`src/rtl/spi_mem_master.sv`:
```
// SPI master issuing 16-bit {addr[6:0], rw, data[7:0]} frames, MSB first, with sclk idling low.
// Define SPI_MASTER_MISO_SYNC_EN to put a two-flop synchronizer in front of miso sampling.
module spi_mem_master #(
  parameter int CLK_DIV = 8,
  parameter int CS_GAP  = 16
) (
  input  logic       clk,
  input  logic       rst_n,
  input  logic       start,
  input  logic       rw,
  input  logic [6:0] addr,
  input  logic [7:0] wdata,
  output logic       busy,
  output logic       done,
  output logic [7:0] rdata,
  output logic       sclk,
  output logic       cs_n,
  output logic       mosi,
  input  logic       miso
);

  localparam int CNT_MAX = (CLK_DIV > CS_GAP) ? CLK_DIV : CS_GAP;
  localparam int CW      = $clog2(CNT_MAX + 1);
  localparam logic [CW-1:0] DIV_LAST = CW'(CLK_DIV - 1);
  localparam logic [CW-1:0] GAP_LAST = CW'(CS_GAP - 1);

  localparam logic [2:0] S_IDLE  = 3'd0;
  localparam logic [2:0] S_SETUP = 3'd1;
  localparam logic [2:0] S_SHIFT = 3'd2;
  localparam logic [2:0] S_HOLD  = 3'd3;
  localparam logic [2:0] S_GAP   = 3'd4;

  logic [2:0]    state_q, state_d;
  logic [CW-1:0] cnt_q, cnt_d;
  logic [3:0]    bit_cnt_q, bit_cnt_d;
  logic [15:0]   frame_q, frame_d;
  logic          rw_q, rw_d;
  logic [7:0]    shreg_q, shreg_d;
  logic [7:0]    rdata_q, rdata_d;
  logic          sclk_q, sclk_d;
  logic          cs_n_q, cs_n_d;
  logic          mosi_q, mosi_d;
  logic          busy_q, busy_d;
  logic          done_q, done_d;
  logic          rise_q, rise_d;
  logic          miso_s;
  logic          samp;

`ifdef SPI_MASTER_MISO_SYNC_EN
  // Sample strobe is delayed to line up with miso leaving the synchronizer.
  logic sync1_q, sync2_q, rise1_q, rise2_q;

  always_ff @(posedge clk or negedge rst_n) begin
    if (!rst_n) begin
      sync1_q <= 1'b0;
      sync2_q <= 1'b0;
      rise1_q <= 1'b0;
      rise2_q <= 1'b0;
    end else begin
      sync1_q <= miso;
      sync2_q <= sync1_q;
      rise1_q <= rise_q;
      rise2_q <= rise1_q;
    end
  end

  assign miso_s = sync2_q;
  assign samp   = rise2_q;
`else
  assign miso_s = miso;
  assign samp   = rise_q;
`endif

  always_comb begin
    state_d   = state_q;
    cnt_d     = cnt_q;
    bit_cnt_d = bit_cnt_q;
    frame_d   = frame_q;
    rw_d      = rw_q;
    shreg_d   = shreg_q;
    rdata_d   = rdata_q;
    sclk_d    = sclk_q;
    cs_n_d    = cs_n_q;
    mosi_d    = mosi_q;
    busy_d    = busy_q;
    done_d    = 1'b0;
    rise_d    = 1'b0;

    if (samp) shreg_d = {shreg_q[6:0], miso_s};

    case (state_q)
      S_IDLE: begin
        if (start) begin
          frame_d   = {addr, rw, (rw ? 8'h00 : wdata)};
          rw_d      = rw;
          cnt_d     = '0;
          bit_cnt_d = 4'd0;
          cs_n_d    = 1'b0;
          mosi_d    = addr[6];
          busy_d    = 1'b1;
          state_d   = S_SETUP;
        end
      end
      S_SETUP: begin
        if (cnt_q == DIV_LAST) begin
          cnt_d   = '0;
          sclk_d  = 1'b1;
          rise_d  = 1'b1;
          state_d = S_SHIFT;
        end else begin
          cnt_d = cnt_q + CW'(1);
        end
      end
      S_SHIFT: begin
        if (cnt_q == DIV_LAST) begin
          cnt_d = '0;
          if (!sclk_q) begin
            sclk_d = 1'b1;
            rise_d = 1'b1;
          end else begin
            // Frame rotates so the next bit is always at [14]; the last fall drives 0.
            sclk_d    = 1'b0;
            frame_d   = {frame_q[14:0], frame_q[15]};
            mosi_d    = (bit_cnt_q == 4'd15) ? 1'b0 : frame_q[14];
            bit_cnt_d = bit_cnt_q + 4'd1;
            if (bit_cnt_q == 4'd15) state_d = S_HOLD;
          end
        end else begin
          cnt_d = cnt_q + CW'(1);
        end
      end
      S_HOLD: begin
        if (cnt_q == DIV_LAST) begin
          cnt_d   = '0;
          cs_n_d  = 1'b1;
          state_d = S_GAP;
        end else begin
          cnt_d = cnt_q + CW'(1);
        end
      end
      S_GAP: begin
        if (cnt_q == GAP_LAST) begin
          cnt_d   = '0;
          busy_d  = 1'b0;
          done_d  = 1'b1;
          state_d = S_IDLE;
          if (rw_q) rdata_d = shreg_q;
        end else begin
          cnt_d = cnt_q + CW'(1);
        end
      end
      default: state_d = S_IDLE;
    endcase
  end

  always_ff @(posedge clk or negedge rst_n) begin
    if (!rst_n) begin
      state_q   <= S_IDLE;
      cnt_q     <= '0;
      bit_cnt_q <= 4'd0;
      frame_q   <= 16'h0000;
      rw_q      <= 1'b0;
      shreg_q   <= 8'h00;
      rdata_q   <= 8'h00;
      sclk_q    <= 1'b0;
      cs_n_q    <= 1'b1;
      mosi_q    <= 1'b0;
      busy_q    <= 1'b0;
      done_q    <= 1'b0;
      rise_q    <= 1'b0;
    end else begin
      state_q   <= state_d;
      cnt_q     <= cnt_d;
      bit_cnt_q <= bit_cnt_d;
      frame_q   <= frame_d;
      rw_q      <= rw_d;
      shreg_q   <= shreg_d;
      rdata_q   <= rdata_d;
      sclk_q    <= sclk_d;
      cs_n_q    <= cs_n_d;
      mosi_q    <= mosi_d;
      busy_q    <= busy_d;
      done_q    <= done_d;
      rise_q    <= rise_d;
    end
  end

  assign busy  = busy_q;
  assign done  = done_q;
  assign rdata = rdata_q;
  assign sclk  = sclk_q;
  assign cs_n  = cs_n_q;
  assign mosi  = mosi_q;

endmodule

```
`config.mk`:
```
export PLATFORM = ihp-sg13g2
export DESIGN_NAME = spi_mem_master
export DESIGN_NICKNAME = d
export VERILOG_FILES = /design/src/rtl/spi_mem_master.sv
export SDC_FILE = /design/constraint.sdc
export NUM_CORES = 1
export LEC_CHECK = 0
export BUFFER_PORTS_ARGS = -buffer_cell sg13g2_buf_2
export CAP_MARGIN = 20
export CORE_UTILIZATION = 45
export DETAILED_ROUTE_END_ITERATION = 6
export MAX_ROUTING_LAYER = Metal4
export PLACE_DENSITY_LB_ADDON = 0.15
export SLEW_MARGIN = 20
export SYNTH_ARGS = -nofsm -noshare
export SYNTH_HDL_FRONTEND = slang
export SYNTH_SLANG_ARGS = --single-unit
```
`constraint.sdc`:
```
create_clock -name clk -period 2.1 [get_ports clk]
set_input_delay 0.21 -clock clk [delete_from_list [all_inputs] [get_ports clk]]
set_output_delay 0.21 -clock clk [all_outputs]
set_load 0.02 [all_outputs]
```
-- Yosys cells after proc, flatten, opt, wreduce, memory -nomap -nowiden
Cells that the tools add are included.
- register bits: 51
- input port bits: 20
- output and inout port bits: 13
- logic and storage cells: 84
- add/subtract/negate cells: 2
- eq/ne operators: 14
- mux-type cells: 40
- reductions and logical operators: 15
- operators with widths (operator ; count):
    16-bit two-way mux ; 3
    16-bit one-hot mux with 2 select lines ; 1
    3-bit two-way mux ; 7
    5-bit two-way mux ; 3
    3-bit one-hot mux with 5 select lines ; 1
    5-bit one-hot mux with 3 select lines ; 1
    1-bit two-way mux ; 14
    2-bit inequality test, second input constant ; 7
    4-bit two-way mux ; 3
    3-bit AND reduction ; 4
    1-bit one-hot mux with 2 select lines ; 5
    8-bit two-way mux ; 1
    4-bit one-hot mux with 2 select lines ; 1
    2-bit nonzero test ; 4
    7-bit AND reduction ; 1
    3-bit by 2-bit equality test with 1-bit output, second input constant ; 2
    5-bit by 1-bit adder with 5-bit output, second input constant ; 1
    5-bit by 3-bit equality test with 1-bit output, second input constant ; 1
    5-bit by 4-bit equality test with 1-bit output, second input constant ; 1
    4-bit by 1-bit adder with 4-bit output, second input constant ; 1
    4-bit equality test, second input constant ; 1
    2-bit AND reduction ; 2
    4-bit AND reduction ; 1
    3-bit by 1-bit equality test with 1-bit output, second input constant ; 1
    4 further kinds ; 4

-- Depth between registers and ports, before layout
Gate-level depths: netlist of the first run.
- depth in word-level cells: 5
- depth in mapped cells: 7
- mapped depth without buffers: 4

-- Worst setup path before layout of the first run
OpenSTA, ideal clock, no wires.
- path kind: register to register
- start point: register cnt_q[0]
- end point: register rdata_q[0], in the netlist rdata[0]
- library setup time: 122 ps
- arrival: 1013 ps
- data required time: 1978 ps
- slack: 964 ps
- stages on the path, launching flop included: 5
- buffers on the path: 0
- clock period less this slack: 1136 ps
- cells stage by stage: dfrbpq_1 -> and3_1 -> nand3b_1 -> nor3_2 -> mux2_1
- cells in the longest elaborated chain, start to end: 2
- RTL lines (item ; line ; source):
    start, declared ; 34 ; logic [CW-1:0] cnt_q, cnt_d;
    start signal, assigned ; 173 ; cnt_q <= cnt_d;
    5-bit by 4-bit equality test with 1-bit output ; 142 ; if (cnt_q == GAP_LAST) begin
    3-bit AND reduction (no source line) ; n/a ;
    end signal, assigned ; 178 ; rdata_q <= rdata_d;
    end, declared ; 39 ; logic [7:0] rdata_q, rdata_d;
Every way passes these cells.
A chain may end at the register's enable or synchronous reset.

-- Worst setup path in the final report of the first run
- start point: register cnt_q[0]
- end point: register frame_q[12]
- cells in the longest elaborated chain, start to end: 3
- RTL lines (item ; line ; source):
    5-bit by 3-bit equality test with 1-bit output ; 115 ; if (cnt_q == DIV_LAST) begin
    2-bit inequality test (no source line) ; n/a ;
    4-bit AND reduction (no source line) ; n/a ;
    end signal, assigned ; 175 ; frame_q <= frame_d;
    end, declared ; 36 ; logic [15:0] frame_q, frame_d;
Every way passes these cells.

==> results of run 1 <==
## layout by cell type, fill, tap and decap left out, types with 2 or more instances in the layout
master    synthesis  final
nand3b_1          4      4
buf_2             5     33
and2_1            3      3
nor2b_1          10     10
nor2_1            6      6
a221oi_1          2      2
and3_1            2      2
a21oi_1          13     13
mux2_1           50     50
nor4_1            6      6
nor3_1            3      3
dfrbpq_1         51     51
nand4_1           5      5
nand3_1           6      6
o21ai_1           9      9
nand2b_1          3      3
or4_1             4      4
a21o_1            4      4
buf_4             2      9
buf_1             6     20
or2_1             2      2
inv_1             9     14
a22oi_1           2      2
nand2_1          13     13
## worst max-delay path, cell delays in order (launching register included)
cell and delay, ps:
dfrbpq_1 240, and3_1 170, nand3b_1 170, a21oi_1 370, buf_1 290, mux2_1 210
## state kept, by name, indices dropped and copies added (netlist names)
register / count
frame_q: 16
rdata: 8
shreg_q: 8
cnt_q: 5
bit_cnt_q: 4
state_q: 3
busy: 1
cs_n: 1
done: 1
mosi: 1
rise_q: 1
rw_q: 1
sclk: 1
## through the flow
step	hold slack (ps)	util (%)	total power, mW	setup WS [ps]	instances
global placement	299	49.4	2.69	520	264
global route	143	51.0	3.23	388	278
detailed placement	301	49.4	2.70	465	264
floorplan	286	-	2.54	964	226
finish	171	51.0	3.06	534	278
CTS	160	51.0	3.08	515	278
## final cells by class
cell class / count / area, um2 / share of cell area, %
clock buffers: 9 / 131 / 2.59
clock inverters: 5 / 27.2 / 0.539
inverters: 9 / 49.0 / 0.970
multi-input cells: 151 / 1900 / 37.6
flip-flops and latches: 51 / 2500 / 49.5
repair buffers: 53 / 445 / 8.80
## kinds of logic after synthesis
| logic type | count (synthesis) | share of synthesized area (%) |
|---|---|---|
| AO/OA/AOI/OAI | 30 | 6.53 |
| XOR/XNOR | 1 | 0.315 |
| buffers and inverters | 24 | 4.64 |
| flip-flops | 51 | 54.1 |
| multiplexers | 50 | 19.7 |
| AND/OR/NAND/NOR | 70 | 14.7 |
## worst min path at each step
stage	startpoint	end	slack, ps
2_1_floorplan	cs_n	cs_n	290
3_3_place_gp	busy	busy	300
3_5_place_dp	cs_n	cs_n	300
4_1_cts	miso	shreg_q[0]	160
5_1_grt	miso	shreg_q[0]	140
6_report	miso	shreg_q[0]	170
## routing by layer
layer,global-route usage (%),share of wire (%)
Metal2,13.8,53
Metal3,9.11,47
Metal4,0,0.50
Metal5,-,0
## power groups by stage
stage                     Combinational, mW  Clock [mW]  Sequential (mW)
after global placement                0.771           0             1.92
after CTS                             0.783       0.393             1.91
after floorplan                       0.674           0             1.87
after global routing                  0.865       0.427             1.93
after detailed placement              0.777           0             1.93
final                                 0.774       0.379             1.90
==> flow_summary.ini, run 1 <==
[outcome]
status = finished clean

[clock_tree]
cts_hold_buf = 0
clk_latency_ps = 230
numCtsBuffers = 9
clock_path_buffers = 2
cts_resized = 0
cts_setup_buffers = 0
cts.sinks = 51
cts_tree = done
path_clk_slew_ps = 50
h-tree-depth = 3
cts_root_buf = buf_4

[synth]
synth_nets = 246
syn-instance-count = 226
synth_top_area_share_pct = 54.1
ys_types = 29
synth_most_common_cell = dfrbpq_1
synth_commonest_cells = dfrbpq_1 (51), mux2_1 (50), a21oi_1 (13), nand2_1 (13), nor2b_1 (10)
synth_area_um2 = 4610
yosys_warnings = 1
yosys.area.top_type = dfrbpq_1
ys_seq_elements = 51
synth_area_per_cell_um2 = 20.4
ys_seq_area_share_pct = 54.1
synth_flop_cell = dfrbpq_1
synth_area_leaders = dfrbpq_1 (54%), mux2_1 (20%), a21oi_1 (2.6%)

[timing]
rsz0062_at_grt = no
fin_skew_ps = 5.79
maxSlewViolCount = 0
tightest_slew_ps = 401
relSlewSlack_pct = 84.0
hold_violations = 0
min_period_ps = 1570
fin_setup_tns_ps = 0
fmaxAchievable_mhz = 639
finalCritPeriodShare_pct = 74.6
drv_fanout = 0
setup_viol = 0

[power_and_ir_drop]
p_per_area_nw_per_um2 = 605
ir_drop_v = 0.00370
pwr-share-seq_pct = 62.3
clockPowerShare_pct = 12.4
p_sw_mw = 0.734
intPower_mw = 2.32
netSwitchingFraction_pct = 24.0
share_comb_of_total_power_pct = 25.3
power.leakage_nw = 331

[floorplanning]
die_height_um = 136
ios = 33
die_w_um = 136
core_area_um2 = 9910
taps = 0
rows = 26
start_util_pct = 46.6
dieArea_um2 = 18600

[global_route]
grt_start_max_net_pins = 9
grt_usage_pct = 7.77
grt_pass1_vias = 1941
grt_pass1_wl_um = 11600
antenna_found_initial = 0
overflow = 0

[place]
dp_hpwl_um = 5330
placed_cell_area_um2 = 4890
io_buffers = 32
place_congestion = 0.571

[worst_setup_path]
critPathLaunchType = register
rrSetupSlack_ps = 530
path_class = register to register
reg2regPathDepth = 5
cp_max_fo = 8
cp.arrival_ps = 1680
cp.required_ps = 2220
regToRegStartpoint = cnt_q[0]
end_kind = register
reg2reg_to = frame_q[12]
crit_end = frame_q[12]
crit_path_start = cnt_q[0]

[finish]
nFillCells = 548
antennaDiodeCount = 0
finalNetCount = 295
final_area_um2 = 5050
area_growth_pct = 9.48
drive_gt1_share_pct = 15.8

[hold_path]
holdPathStages = 2
hp-class = primary input to register

[routing]
metal3_length_um = 3290
wl_metal4_um = 35
drc_errors = 0
wl_um = 7020
post_drt_wl_per_cell_um = 25.3
num_vias = 1758
antenna_left = 0
drtIter0Drc = 96
wl_metal2_um = 3700
first_pass_iters = 4
via_per_inst = 6.32

[job]
maxCapViolCount = 0
Note: power is estimated with default switching activity, not from simulation.
==> inputs of run 2 (changes only) <==
==> constraint.sdc (replaced) <==
create_clock -name clk -period 1.48 [get_ports clk]
set_input_delay 0.148 -clock clk [delete_from_list [all_inputs] [get_ports clk]]
set_output_delay 0.148 -clock clk [all_outputs]
set_load 0.02 [all_outputs]
==> run 2 against run 1 <==
Utilization rose by 0.57 points; count of clock-buffer cells in the layout stayed put; sequential power is 43% higher; maximum frequency up 20%; cell count grew 2.9%; routed wire length fell by 0.75%; final area increased by 1.1%; highest routed layer unchanged.
==> flow_summary.ini, run 2 (synthesized netlist as in run 1, its figures left out) <==
[power_and_ir_drop]
p_per_area_nw_per_um2 = 852
power.leakage_nw = 326
clockPowerShare_pct = 12.3
ir_drop_v = 0.00730
power_mw = 4.35
p_sw_mw = 1.04
share_comb_of_total_power_pct = 25.5
pwr-share-seq_pct = 62.2
intPower_mw = 3.31
netSwitchingFraction_pct = 24.0

[finish]
antennaDiodeCount = 0
drive_gt1_share_pct = 15.0
final_common_cell = dfrbpq_1
largest_reg_flops = 16
mostFrequentLayoutCells = dfrbpq_1 (51), mux2_1 (50), buf_2 (32)
nFillCells = 549
finalNetCount = 303
area_growth_pct = 10.7
finalNonFillerCells = 286
top_register = frame_q

[routing]
num_vias = 1753
metal3_length_um = 3170
antenna_left = 0
post_drt_wl_per_cell_um = 24.4
wl_metal2_um = 3610
via_per_inst = 6.13
drc_errors = 0
wl_um = 6970
drtIter0Drc = 102
first_pass_iters = 4
wl_metal4_um = 189

[worst_setup_path]
cpMaxStageDelayCell = dfrbpq_1
cp_num_buf_inv = 1
cp.arrival_ps = 1420
rrSetupSlack_ps = 170
cp.required_ps = 1590
end_kind = register
cp_slowest_stage_delay_ps = 250
path_class = register to register
path_cells = and3_1 -> nand3b_1 -> nor3_2 -> buf_1 -> mux2_1
regToRegStartpoint = cnt_q[0]
critPathLaunchType = register
reg2reg_to = rdata[7]
crit_family = simple AND/OR/NAND/NOR gates
reg2regPathDepth = 5
crit_path_start = cnt_q[0]
cp_max_fo = 8

[hold_path]
min-delay-start = miso
hold_end = shreg_q[0]
hp-class = primary input to register
holdPathStages = 2

[global_route]
grt_usage_pct = 7.67
grt_pass1_vias = 1967
grt_pass1_wl_um = 11500
overflow = 0
antenna_found_initial = 0
grt_start_max_net_pins = 9

[timing]
tightest_slew_ps = 301
rsz0062_at_grt = no
relSlewSlack_pct = 88.0
fin_setup_tns_ps = 0
hold_violations = 0
setup_viol = 0
finalCritPeriodShare_pct = 88.3
min_period_ps = 1310
fin_skew_ps = 6.85
fmaxAchievable_mhz = 765
maxSlewViolCount = 0
drv_fanout = 0

[clock_tree]
cts_root_buf = buf_4
h-tree-depth = 3
clk_latency_ps = 230
cts_tree = done
numCtsBuffers = 9
clock_path_buffers = 2
cts_hold_buf = 0
path_clk_slew_ps = 50
cts_setup_buffers = 0
cts_resized = 0
cts.sinks = 51

[place]
dp_hpwl_um = 5360
dp.cells = 272
place_congestion = 0.572
io_buffers = 32

[floorplanning]
dieArea_um2 = 18600
taps = 0
die_w_um = 136
start_util_pct = 46.6
ios = 33
rows = 26
core_area_um2 = 9910
die_height_um = 136

[outcome]
status = finished clean

[job]
maxCapViolCount = 0
run 2: cell count changes in the layout (fill, tap and decap cells not counted), sizes merged:
| cell | previous run | this run |
|---|---|---|
| buf | 62 | 70 |
run 2: final cells by class:
class,count,area (um2),share of cell area (%)
clock buffer,9,131,2.56
clock inverter,5,27.2,0.533
inverter,9,49.0,0.959
multi-input combinational,151,1900,37.2
sequential,51,2500,48.9
timing repair buffer,61,501,9.80
run 2: power by group through the flow:
stage	Combinational, mW	Sequential (mW)	Clock (mW)
after detailed placement	1.11	2.74	0
after global placement	1.09	2.73	0
after global routing	1.23	2.76	0.605
after floorplan	0.957	2.65	0
after CTS	1.11	2.71	0.562
final	1.11	2.71	0.535
run 2: metal layers:
layer | up-vias | track usage [%] | share of wire, %
Metal1 | 966 | - | -
Metal2 | 763 | 14.0 | 52
Metal3 | 24 | 8.72 | 45
Metal4 | 0 | 0 | 2.7
Metal5 | - | - | 0
run 2: worst max-delay path by stage:
stage / end / slack (ps) / depth (start not counted)
2_1_floorplan: rdata[0] / 340 / 4
3_3_place_gp: rdata[0] / 210 / 5
3_5_place_dp: rdata[2] / 180 / 5
4_1_cts: rdata[7] / 170 / 5
5_1_grt: mosi / 50 / 5
6_report: rdata[7] / 170 / 5
run 2: per-stage QoR:
step / area (um2) / utilization [%] / setup WS [ps] / hold WS, ps
after floorplan: 4610 / - / 344 / 245
after global placement: 4950 / 50.0 / 212 / 276
after detailed placement: 4950 / 50.0 / 183 / 291
after CTS: 5110 / 51.6 / 168 / 97.9
after global routing: 5110 / 51.6 / 51.1 / 82.3
final: 5110 / 51.6 / 173 / 111
==> inputs of run 3 (changes only) <==
--- a/config.mk
+++ b/config.mk
@@ -9,8 +9,8 @@
 export CAP_MARGIN = 20
 export CORE_UTILIZATION = 45
 export DETAILED_ROUTE_END_ITERATION = 6
-export MAX_ROUTING_LAYER = Metal4
-export PLACE_DENSITY_LB_ADDON = 0.15
+export PLACE_DENSITY = 0.63
+export SETUP_SLACK_MARGIN = 0.4
 export SLEW_MARGIN = 20
 export SYNTH_ARGS = -nofsm -noshare
 export SYNTH_HDL_FRONTEND = slang
==> run 3 against run 2 <==
Via count up 2.1%; clock power up 2%; worst hold slack better by 6.3 ps; clock skew about the same; first-iteration DRC count down 19%.
==> flow_summary.ini, run 3 (synthesized netlist as in run 1, its figures left out) <==
[clock_tree]
cts_root_buf = buf_4
cts.sinks = 51
cts_hold_buf = 0
clock_path_buffers = 2
path_clk_slew_ps = 50
clk_latency_ps = 230
cts_tree = done
h-tree-depth = 3
numCtsBuffers = 9

[routing]
post_drt_wl_per_cell_um = 23.4
wl_metal4_um = 68
num_vias = 1789
wl_um = 7140
via_per_inst = 5.87
first_pass_iters = 4
drc_errors = 0
wl_metal2_um = 3930
drtIter0Drc = 83
metal3_length_um = 3140
antenna_left = 0

[place]
place_congestion = 0.453
io_buffers = 32
dp_hpwl_um = 5200

[timing]
hold_violations = 0
rsz0062_at_grt = yes
min_period_ps = 1080
relSlewSlack_pct = 91.4
fin_setup_tns_ps = 0
fmaxAchievable_mhz = 924
drv_fanout = 0
fin_skew_ps = 6.68
hold_slack_ps = 117
finalCritPeriodShare_pct = 73.1
maxSlewViolCount = 0
setup_viol = 0
tightest_slew_ps = 216

[floorplanning]
ios = 33
core_area_um2 = 9910
start_util_pct = 46.6
taps = 0
rows = 26
die_w_um = 136
die_height_um = 136
dieArea_um2 = 18600

[worst_setup_path]
end_kind = register
crit_family = simple AND/OR/NAND/NOR gates
cpMaxStageDelayCell = dfrbpq_2
cp_num_cells = 5
crit_path_start = cnt_q[0]
reg2reg_to = frame_q[9]
path_cells = and3_1 -> nand3b_1 -> a21oi_2 -> buf_2 -> mux2_1
path_class = register to register
cp_max_fo = 6
cp_slowest_stage_delay_ps = 210
critPathLaunchType = register
rrSetupSlack_ps = 400
reg2regPathDepth = 5
crit_end = frame_q[9]
cp.required_ps = 1590
regToRegStartpoint = cnt_q[0]
cp_num_buf_inv = 1
cp.arrival_ps = 1200

[finish]
multiInputGateArea_um2 = 1950
largest_reg_flops = 16
finalNetCount = 320
top_register = frame_q
antennaDiodeCount = 0
register_area_um2 = 2510
mostFrequentLayoutCells = mux2_1 (50), dfrbpq_1 (44), buf_2 (43)
area_growth_pct = 16.8
final_common_cell = mux2_1
nFillCells = 539
drive_gt1_share_pct = 23.9

[global_route]
top_usage_layer = Metal2
grt_pass1_vias = 1903
grt_start_max_net_pins = 9
grt_usage_pct = 5.53
grt_pass1_wl_um = 11500
antenna_found_initial = 0
grtUsagemetal4_pct = 0
metal2_usage_pct = 13.9
use_metal3_pct = 8.79
overflow = 0

[power_and_ir_drop]
share_comb_of_total_power_pct = 28.2
ir_drop_v = 0.0130
p_sw_mw = 1.10
power.leakage_nw = 314
p_per_area_nw_per_um2 = 846
pwr-share-seq_pct = 59.9
netSwitchingFraction_pct = 24.1
intPower_mw = 3.46
clockPowerShare_pct = 12.0

[job]
maxCapViolCount = 0

[hold_path]
hp-class = primary input to asynchronous set/reset pin

[outcome]
status = finished clean
-- run 3: worst min-delay path by stage --
stage	end	startpoint
6_report	done	rst_n
5_1_grt	shreg_q[0]	miso
4_1_cts	shreg_q[0]	miso
3_5_place_dp	cnt_q[0]	cnt_q[0]
3_3_place_gp	cnt_q[0]	cnt_q[0]
2_1_floorplan	bit_cnt_q[0]	rst_n
-- run 3: power groups by stage --
stage                     logic [mW]  clock network (mW)  registers, mW
final                           1.28               0.546           2.73
after global routing            1.41               0.621           2.78
after CTS                       1.17               0.572           2.73
after detailed placement        1.09                   0           2.75
after global placement          1.09                   0           2.74
after floorplan                0.957                   0           2.66
-- run 3: stage by stage --
stage,power (mW),cell area [um2],utilization (%),std cells,setup slack (ps)
after CTS,4.47,5240,52.9,292,381
after detailed placement,3.84,4950,50.0,271,215
final,4.56,5390,54.4,305,397
after global routing,4.81,5390,54.4,305,318
after global placement,3.83,4950,50.0,271,258
after floorplan,3.62,4620,-,226,363
-- run 3: cell type report --
| type | count | share of cell area [%] |
|---|---|---|
| Clock buffer | 11 | 2.69 |
| Timing Repair Buffer | 78 | 13.2 |
| Multi-Input combinational cell | 151 | 36.1 |
| Clock inverter | 5 | 0.505 |
| Sequential cell | 51 | 46.6 |
| Inverter | 9 | 0.909 |
-- run 3: metal layers --
metal	part of all wire, %	up-vias
Metal1	-	997
Metal3	44	14
Metal5	0	-
Metal4	0.95	0
Metal2	55	778
-- run 3: repair_timing --
item,CTS,global route
setup buffers,5,13
endpoints found under the setup margin,29,35
cloned,0,0
pin swaps,4,9
gates resized for setup,18,10
